<file path="config.mk">
export PLATFORM = asap7
export DESIGN_NAME = aes_axis_master_tx_flat
export DESIGN_NICKNAME = d
export VERILOG_FILES = /design/src/rtl/aes_axis_master_tx_pkg.sv /design/src/rtl/aes_axis_master_tx_if.sv /design/src/rtl/aes_axis_master_tx_blk_serializer.sv /design/src/rtl/aes_axis_master_tx.sv /design/src/flat_wrapper.sv
export SDC_FILE = /design/constraint.sdc
export NUM_CORES = 1
export LEC_CHECK = 0
export BUFFER_PORTS_ARGS = -buffer_cell BUFx2_ASAP7_75t_R
export CORE_MARGIN = 2
export CORE_UTILIZATION = 56
export CORNER = TC
export CTS_CLUSTER_DIAMETER = 25
export DETAILED_ROUTE_END_ITERATION = 8
export PLACE_DENSITY = 0.93
export SLEW_MARGIN = 0
export SYNTH_ARGS = -nofsm -noshare
export SYNTH_HDL_FRONTEND = slang
export SYNTH_HIERARCHICAL = 1
export SYNTH_MINIMUM_KEEP_SIZE = 0
export SYNTH_SLANG_ARGS = --single-unit
</file>
<file path="constraint.sdc">
# times in ps, capacitances in fF
create_clock -name clk -period 320 [get_ports clk]
set_input_delay 16 -clock clk [delete_from_list [all_inputs] [get_ports clk]]
set_output_delay 16 -clock clk [all_outputs]
set_load 3 [all_outputs]
</file>
<file path="src/rtl/aes_axis_master_tx_pkg.sv">
// Shared constants, state encoding and helpers for the AES output-FIFO-to-AXIS transmitter.
package aes_axis_master_tx_pkg;
    localparam int BLK_S         = 128;
    localparam int AXIS_W        = 32;
    localparam int WORDS_PER_BLK = 4;
    localparam int WIDX_W        = 2;

    typedef enum logic [1:0] {
        S_IDLE  = 2'd0,
        S_FETCH = 2'd1,
        S_SEND  = 2'd2,
        S_DONE  = 2'd3
    } tx_state_t;

    function automatic logic [31:0] bswap32(input logic [31:0] w);
        return {w[7:0], w[15:8], w[23:16], w[31:24]};
    endfunction
endpackage

</file>
<file path="src/rtl/aes_axis_master_tx_if.sv">
// AXI-Stream bus bundle between the AES transmitter and the DMA S2MM port.
interface aes_axis_master_tx_if #(parameter int W = 32);
    logic [W-1:0] tdata;
    logic         tvalid;
    logic         tready;
    logic         tlast;

    modport master (output tdata, output tvalid, output tlast, input  tready);
    modport slave  (input  tdata, input  tvalid, input  tlast, output tready);
endinterface

</file>
<file path="src/rtl/aes_axis_master_tx_blk_serializer.sv">
// Holds one 128-bit result block and presents it MSW-first, one 32-bit word per advance.
// AES_AXIS_TX_BSWAP_EN byte-reverses each word for little-endian hosts.
module aes_axis_master_tx_blk_serializer
    import aes_axis_master_tx_pkg::*;
#(
    parameter int W  = AXIS_W,
    parameter int BW = BLK_S
) (
    input  logic          clk,
    input  logic          reset,
    input  logic          i_load,
    input  logic [BW-1:0] i_blk,
    input  logic          i_adv,
    output logic [W-1:0]  o_word,
    output logic          o_last_word
);
    logic [BW-1:0]     r_shreg;
    logic [WIDX_W-1:0] r_idx;
    logic [W-1:0]      w_slice;

    // Shifting left keeps the current beat at the top, so no wide mux is needed.
    always_ff @(posedge clk) begin
        if (reset) begin
            r_shreg <= '0;
            r_idx   <= '0;
        end else if (i_load) begin
            r_shreg <= i_blk;
            r_idx   <= '0;
        end else if (i_adv) begin
            r_shreg <= r_shreg << W;
            r_idx   <= r_idx + 1'b1;
        end
    end

    assign w_slice     = r_shreg[BW-1 -: W];
    assign o_last_word = (r_idx == WIDX_W'(WORDS_PER_BLK - 1));

`ifdef AES_AXIS_TX_BSWAP_EN
    assign o_word = bswap32(w_slice);
`else
    assign o_word = w_slice;
`endif
endmodule

</file>
<file path="src/rtl/aes_axis_master_tx.sv">
// Pops 128-bit AES result blocks from the output FIFO and streams them as 4 AXIS beats each.
// Optional build macro: AES_AXIS_TX_BSWAP_EN (byte-reverse every beat).
module aes_axis_master_tx
    import aes_axis_master_tx_pkg::*;
#(
    parameter int C_M_AXIS_TDATA_WIDTH = AXIS_W,
    parameter int OUT_FIFO_DATA_WIDTH  = BLK_S,
    parameter int BLK_CNT_WIDTH        = 16
) (
    input  logic                           clk,
    input  logic                           reset,
    input  logic                           job_start,
    input  logic [BLK_CNT_WIDTH-1:0]       job_blocks,
    input  logic                           out_fifo_read_tvalid,
    output logic                           out_fifo_read_tready,
    input  logic [OUT_FIFO_DATA_WIDTH-1:0] out_fifo_data,
    aes_axis_master_tx_if.master           m_axis,
    output logic                           stream_done,
    output logic                           busy
);
    tx_state_t                         r_state, w_next;
    logic [BLK_CNT_WIDTH-1:0]          r_remaining;
    logic                              w_pop, w_beat, w_last_word;
    logic [C_M_AXIS_TDATA_WIDTH-1:0]   w_word;

    assign w_pop  = (r_state == S_FETCH) && out_fifo_read_tvalid;
    assign w_beat = (r_state == S_SEND) && m_axis.tready;

    aes_axis_master_tx_blk_serializer #(
        .W  (C_M_AXIS_TDATA_WIDTH),
        .BW (OUT_FIFO_DATA_WIDTH)
    ) u_ser (
        .clk         (clk),
        .reset       (reset),
        .i_load      (w_pop),
        .i_blk       (out_fifo_data),
        .i_adv       (w_beat),
        .o_word      (w_word),
        .o_last_word (w_last_word)
    );

    always_ff @(posedge clk) begin
        if (reset) begin
            r_state     <= S_IDLE;
            r_remaining <= '0;
        end else begin
            r_state <= w_next;
            if (r_state == S_IDLE && job_start)
                r_remaining <= job_blocks;
            else if (w_beat && w_last_word)
                r_remaining <= r_remaining - 1'b1;
        end
    end

    always_comb begin
        w_next = r_state;
        case (r_state)
            S_IDLE:  if (job_start) w_next = (job_blocks != '0) ? S_FETCH : S_DONE;
            S_FETCH: if (w_pop) w_next = S_SEND;
            // remaining==1 here means the decrement on this beat reaches zero
            S_SEND:  if (w_beat && w_last_word)
                         w_next = (r_remaining == BLK_CNT_WIDTH'(1)) ? S_DONE : S_FETCH;
            S_DONE:  w_next = S_IDLE;
            default: w_next = S_IDLE;
        endcase
    end

    assign out_fifo_read_tready = (r_state == S_FETCH);
    assign m_axis.tvalid        = (r_state == S_SEND);
    assign m_axis.tdata         = (r_state == S_SEND) ? w_word : '0;
    assign m_axis.tlast         = (r_state == S_SEND) && w_last_word &&
                                  (r_remaining == BLK_CNT_WIDTH'(1));
    assign stream_done          = (r_state == S_DONE);
    assign busy                 = (r_state != S_IDLE);
endmodule

</file>
<file path="src/flat_wrapper.sv">
// flat-port wrapper written by rule: the top's interface ports become plain ports
module aes_axis_master_tx_flat import aes_axis_master_tx_pkg::*;
#(
    parameter int C_M_AXIS_TDATA_WIDTH = AXIS_W,
    parameter int OUT_FIFO_DATA_WIDTH  = BLK_S,
    parameter int BLK_CNT_WIDTH        = 16
)
  (clk, reset, job_start, job_blocks, out_fifo_read_tvalid, out_fifo_read_tready, out_fifo_data, stream_done, busy, m_axis_tdata, m_axis_tvalid, m_axis_tlast, m_axis_tready);
  aes_axis_master_tx_if #(.W(32)) m_axis_i ();
  input  logic clk;
  input  logic reset;
  input  logic job_start;
  input  logic [BLK_CNT_WIDTH-1:0] job_blocks;
  input  logic out_fifo_read_tvalid;
  output logic out_fifo_read_tready;
  input  logic [OUT_FIFO_DATA_WIDTH-1:0] out_fifo_data;
  output logic stream_done;
  output logic busy;
  output wire logic [$bits(m_axis_i.tdata)-1:0] m_axis_tdata;
  output wire logic [$bits(m_axis_i.tvalid)-1:0] m_axis_tvalid;
  output wire logic [$bits(m_axis_i.tlast)-1:0] m_axis_tlast;
  input wire logic [$bits(m_axis_i.tready)-1:0] m_axis_tready;
  assign m_axis_tdata = m_axis_i.tdata;
  assign m_axis_tvalid = m_axis_i.tvalid;
  assign m_axis_tlast = m_axis_i.tlast;
  assign m_axis_i.tready = m_axis_tready;
  aes_axis_master_tx #(.C_M_AXIS_TDATA_WIDTH(C_M_AXIS_TDATA_WIDTH), .OUT_FIFO_DATA_WIDTH(OUT_FIFO_DATA_WIDTH), .BLK_CNT_WIDTH(BLK_CNT_WIDTH)) u_core (.clk(clk), .reset(reset), .job_start(job_start), .job_blocks(job_blocks), .out_fifo_read_tvalid(out_fifo_read_tvalid), .out_fifo_read_tready(out_fifo_read_tready), .out_fifo_data(out_fifo_data), .m_axis(m_axis_i), .stream_done(stream_done), .busy(busy));
endmodule
</file>
# Yosys cells after proc, flatten, opt, wreduce, memory -nomap -nowiden
# Index checks and enable logic that the tools add are counted.
# W data, S select, Z words.
totals:
  input_bits: 149
  ff_bits: 148
  elab_cells: 38
  output_inout_bits: 37
op_classes:
  eq_ne: 8
  mux: 11
  reduce_logical: 13
  addsub: 2
ops:
  columns: ["cell", "count"]
  rows:
  - ["$mux W128", 2]
  - ["$mux W16", 2]
  - ["$mux W32", 1]
  - ["$eq A16 B1 Y1 const B", 1]
  - ["$reduce_bool A16 Y1", 1]
  - ["$sub A16 B1 Y16 const B", 1]
  - ["$mux W2", 5]
  - ["$pmux W2 S4", 1]
  - ["$eq A2 B2 Y1 const B", 3]
  - ["$logic_and A1 B1 Y1", 6]
  - ["$reduce_bool A2 Y1", 3]
  - ["$ne A2 B1 Y1 const B", 2]
  - ["$reduce_and A3 Y1", 1]
  - ["$add A2 B1 Y2 const B", 1]
  - ["$eq A2 B1 Y1 const B", 1]
  - ["$logic_not A2 Y1", 1]
  - ["$ne A2 B2 Y1 const B", 1]
  - ["$reduce_or A2 Y1", 1]

# Logic depth before layout (Yosys ltp)
logic_depth:
  depth_word: 5
  depth_mapped: 9
  mapped_depth_nobuf: 6

# Cells and area by module
# The synthesis kept the hierarchy.
modules_own_cells:
  columns: ["mod", "area_each_um2", "cells_each", "n_inst", "seq_area_each_um2"]
  rows:
  - ["aes_axis_master_tx_blk_serializer", 93.968, 781, 1, 37.908]
  - ["aes_axis_master_tx", 21.243, 185, 1, 5.249]

# Worst setup path before layout
# OpenSTA, ideal clock, no wires.
synth_path:
  kind: "flip-flop to flip-flop"
  startpoint: "reg u_core.r_state[1]"
  endpoint: "reg u_core.u_ser.r_shreg[78]"
  synth_period_minus_slack_ps: 293.4
  setup_time_ps: 20.0
  stages_incl_launch_ff: 9
  required_time_ps: 300.0
  n_path_buf: 4
  slack_ps: 26.6
  t_arrival_ps: 273.4
  cell_sequence: "DFFHQNx1 > INVx2 > BUFx3 > AND3x1 > BUFx6f > BUFx3 > BUFx2 > AO21x1 > AO21x1"
synth_between:
  elab_chain_len: 3
  word_cells_on_any_way: 6
  cone_classes: "2 x eq/ne; 1 x mux; 3 x reduce/logical"
synth_rtl:
  columns: ["element", "line_no", "rtl"]
  rows:
  - ["from (decl)", "aes_axis_master_tx.sv:21", "tx_state_t r_state, w_next;"]
  - ["from (signal assigned)", "aes_axis_master_tx.sv:47", "r_state <= w_next;"]
  - ["$eq A2 B2 Y1", "aes_axis_master_tx.sv:27", "assign w_beat = (r_state == S_SEND) && m_axis.tready;"]
  - ["$logic_and A1 B1 Y1", "aes_axis_master_tx.sv:27", null]
  - ["named net u_core.w_beat", "aes_axis_master_tx.sv:23", "logic w_pop, w_beat, w_last_word;"]
  - ["$reduce_bool A2 Y1 (no source line)", null, null]
  - ["to (signal assigned)", "aes_axis_master_tx_blk_serializer.sv:27", "r_shreg <= i_blk;"]
  - ["to (signal assigned)", "aes_axis_master_tx_blk_serializer.sv:30", "r_shreg <= r_shreg << W;"]
  - ["to (decl)", "aes_axis_master_tx_blk_serializer.sv:17", "logic [BW-1:0] r_shreg;"]
# The timed path passes the listed nets, and every way through them passes these cells.
# A chain may end at the register's enable or synchronous reset.

# Worst setup path after layout
layout_path:
  startpoint: "reg u_core.r_remaining[10]"
  endpoint: "out m_axis_tlast"
layout_between:
  elab_chain_len: 2
layout_rtl:
  columns: ["element", "line_no", "rtl"]
  rows:
  - ["from (decl)", "aes_axis_master_tx.sv:22", "logic [BLK_CNT_WIDTH-1:0] r_remaining;"]
  - ["from (signal assigned)", "aes_axis_master_tx.sv:49", "r_remaining <= job_blocks;"]
  - ["from (signal assigned)", "aes_axis_master_tx.sv:51", "r_remaining <= r_remaining - 1'b1;"]
  - ["$eq A16 B1 Y1", "aes_axis_master_tx.sv:72", "(r_remaining == BLK_CNT_WIDTH'(1));"]
  - ["$logic_and A1 B1 Y1", "aes_axis_master_tx.sv:71", "assign m_axis.tlast = (r_state == S_SEND) && w_last_word &&"]
  - ["to (decl)", "flat_wrapper.sv:21", "output wire logic [$bits(m_axis_i.tlast)-1:0] m_axis_tlast;"]
# No other way between the ends.

==> results.cfg <==
[run]
maxCapViolations = 0

[cells_and_area]
nets = 1698
diodes = 0
areaGrowthSynthToFinish_pct = 46.19
layout_commonest_cell = BUFx2
seqCellArea_um2 = 43.16
nFillCells = 686
final_cell_mix = BUFx2 (633), DFFHQNx1 (148), AND3x1 (134)
multi_input_area_um2 = 60.52
drive_gt1_share_pct = 56.66

[timing]
fmax_ghz = 2.922
min_period_ps = 342.3
finalClockSkew_ps = 5.888
fin_crit_sh_pct = 107.0
tns_ps = -135.1
worstMarginPinSlew_ps = 169.2
setup_viol = 18
hold_viol_final = 0
relSlewSlack_pct = 47.14
slew_viol_final = 0
timing.hold.ws_ps = 3.208
fin_ws_ps = -22.26
grt_setup_unrepaired = true

[routing]
wl_per_cell_um = 2.561
route.detailed.drc = 0
wl_um = 4266
vias_per_cell = 7.369
ant_nets = 0
dr.pass1.iters = 7
wl_m2_um = 1208
drtIter0Drc = 365
vias = 12280
wl_m3_um = 2234
dr_wl_m4_um = 578

[worst_hold_path]
min_from = out_fifo_data[3]
min_to = u_core/u_ser/r_shreg[3]$_SDFFE_PP0P_
min-delay-path-class = primary input to flop
min_path_cells = 6

[yosys]
synth_top_cell_by_area = DFFHQNx1
synth_cell_types = 33
synth_top_cell_area_share_pct = 37.46
syn-instance-count = 966
ys_ff_latch = 148
yosysWarnings = 34
syn_nets = 1115
synth-seq-area-share_pct = 37.46
synth_area_leaders = DFFHQNx1 (37%), AND3x1 (10%), NAND2x1 (7.7%)
netlist_area_um2 = 115.2
avgSynthCellArea_um2 = 0.1193

[grt]
grt_pass1_vias = 9719
grt_max_degree = 144
use_m4_pct = 4.392
grt_usage_pct = 12.02
use_m2_pct = 24.38
grt_busiest_layer = M3
grt_pass1_wl_um = 5203
grt_overflow = 0
grt_util_m3_pct = 24.79

[cts]
cts.sinks = 148
htree_levels = 4
clkTransAtPathRegs_ps = 16
worstSkewPairLatency_ps = 85
numCtsBuffers = 17
clock-root-buffer = BUFx4
cts_tree = built
cts_buffer_depth = 2

[status]
status = complete, but fails checks
violations = negative setup slack

[worst_setup_path]
criticalPathCategory = flop to primary output
critPathArrivalTime_ps = 326
path_max_fanout = 5
r2r_end = u_core/u_ser/r_shreg[27]$_SDFFE_PP0P_
rr_worst_depth = 8
crit_required_ps = 304
startpoint_type = flop
reg2reg_slack_ps = -16
worstReg2RegStart = u_core/r_state[1]$_SDFFE_PP0P_
end_kind = primary output

[pwr]
p_seq_share_pct = 38.2
power.leakage_nw = 175.6
combPwrFrac_pct = 30.5
ir_drop_mv = 4.818
clkPwrFrac_pct = 31.3
p_sw_share_pct = 30.80
switching_power_mw = 0.5570
powerDensity_nw_per_um2 = 10740
p_int_mw = 1.251

[floorplanning]
fp.dieW_um = 18.34
core_area_um2 = 200.2
die_area_um2 = 336.5
ioPinCount = 186
die_h_um = 18.34
num_rows = 52
initial_core_util_pct = 57.56

[placement]
dp_hpwl_um = 2089
place.gp.congestion = 0.5726
port_buffers = 185
[Yosys cell counts]
cell type / number
DFFHQNx1: 148
NAND2x1: 101
NAND2x2: 2
AND2x2: 8
AO32x1: 7
OAI21x1: 2
AO221x1: 1
OR5x1: 2
BUFx2: 96
XNOR2x2: 2
AND5x1: 2
AOI21x1: 44
AND3x1: 136
OR3x1: 41
INVx1: 77
AOI211x1: 1
AND4x1: 9
INVx2: 2
OA21x2: 9
INVx3: 1
BUFx6f: 3
AO21x1: 75
OR4x1: 3
NAND3x1: 3
AND4x2: 1
BUFx3: 10
OA211x2: 72
NOR2x1: 36
OR2x2: 66
NOR2x2: 1
AND5x2: 1
XNOR2x1: 1
BUFx4f: 3
[cell type report]
class	count	share of cell area (%)
Inverter	80	2.121
Timing Repair Buffer	676	30.84
Clock inverter	10	0.9349
Multi-Input combinational cell	626	35.93
Tap cell	104	1.801
Clock buffer	22	2.744
Sequential cell	148	25.62
[sequential cells by signal, indices dropped and copies added (netlist names)]
register,count
u_core/r_remaining,16
u_core/u_ser/r_shreg,128
u_core/u_ser/r_idx,2
u_core/r_state,2
[per-layer routing]
layer,part of all wire [%],vias to the layer above
M4,14,206
M5,5.7,0
M6,0,0
M3,52,1358
M1,-,4403
M7,0,-
M2,28,6309
[worst max-delay path: stages, from the launching register on]
cell,delay [ps]
DFFHQNx1,62
AND4x2,49
AND4x1,38
AND5x1,46
AND2x2,27
BUFx6f,18
[power groups by stage]
stage               logic, mW  registers [mW]  clock network, mW
floorplan               0.341           0.705                  0
global placement        0.394           0.705                  0
detailed placement      0.399           0.707                  0
CTS                     0.461           0.688              0.554
global route            0.563           0.692              0.578
finish                  0.551           0.691              0.566
[cells by family (layout without fill, tap and decap cells)]
logic type	count (synthesis)	after routing	synth area share (%)
compound gates	211	211	19.43
xor+xnor	3	3	0.4303
buf+inv	192	788	10.60
flops	148	148	37.46
simple gates	412	412	32.08
[metrics by stage]
step / power, mW / instance area, µm² / util, % / instances / setup WS [ps]
floorplan: 1.046 / 115.2 / - / 966 / 26.58
global placement: 1.099 / 126.7 / 63.32 / 1173 / 26.68
detailed placement: 1.105 / 126.7 / 63.32 / 1173 / 22.69
CTS: 1.703 / 151.4 / 75.66 / 1454 / -11.87
global route: 1.832 / 168.4 / 84.15 / 1666 / -30.52
finish: 1.808 / 168.4 / 84.15 / 1666 / -22.26
[how the worst max path moves through the flow]
stage | start | endpoint | slack [ps] | cells past startpoint
after floorplan | u_core/r_state[1]$_SDFFE_PP0P_ | u_core/u_ser/r_shreg[78]$_SDFFE_PP0P_ | 27 | 8
after global placement | u_core/r_state[0]$_SDFFE_PP0P_ | u_core/r_remaining[12]$_SDFFE_PP0P_ | 27 | 6
after detailed placement | u_core/r_state[0]$_SDFFE_PP0P_ | u_core/r_remaining[12]$_SDFFE_PP0P_ | 23 | 6
after CTS | u_core/r_remaining[10]$_SDFFE_PP0P_ | m_axis_tlast | -12 | 5
after global routing | u_core/r_state[1]$_SDFFE_PP0P_ | m_axis_tlast | -31 | 7
final | u_core/r_remaining[10]$_SDFFE_PP0P_ | m_axis_tlast | -22 | 5
[what timing repair did]
item	4_1_cts	5_1_grt
setup endpoints to repair	1	96
endpoints found under the hold margin	146	81
pin swaps	2	7
gates resized for setup	8	17
setup buffers	5	5
cloned	0	1
hold buffers	244	206
(Power assumes the default switching activity.)
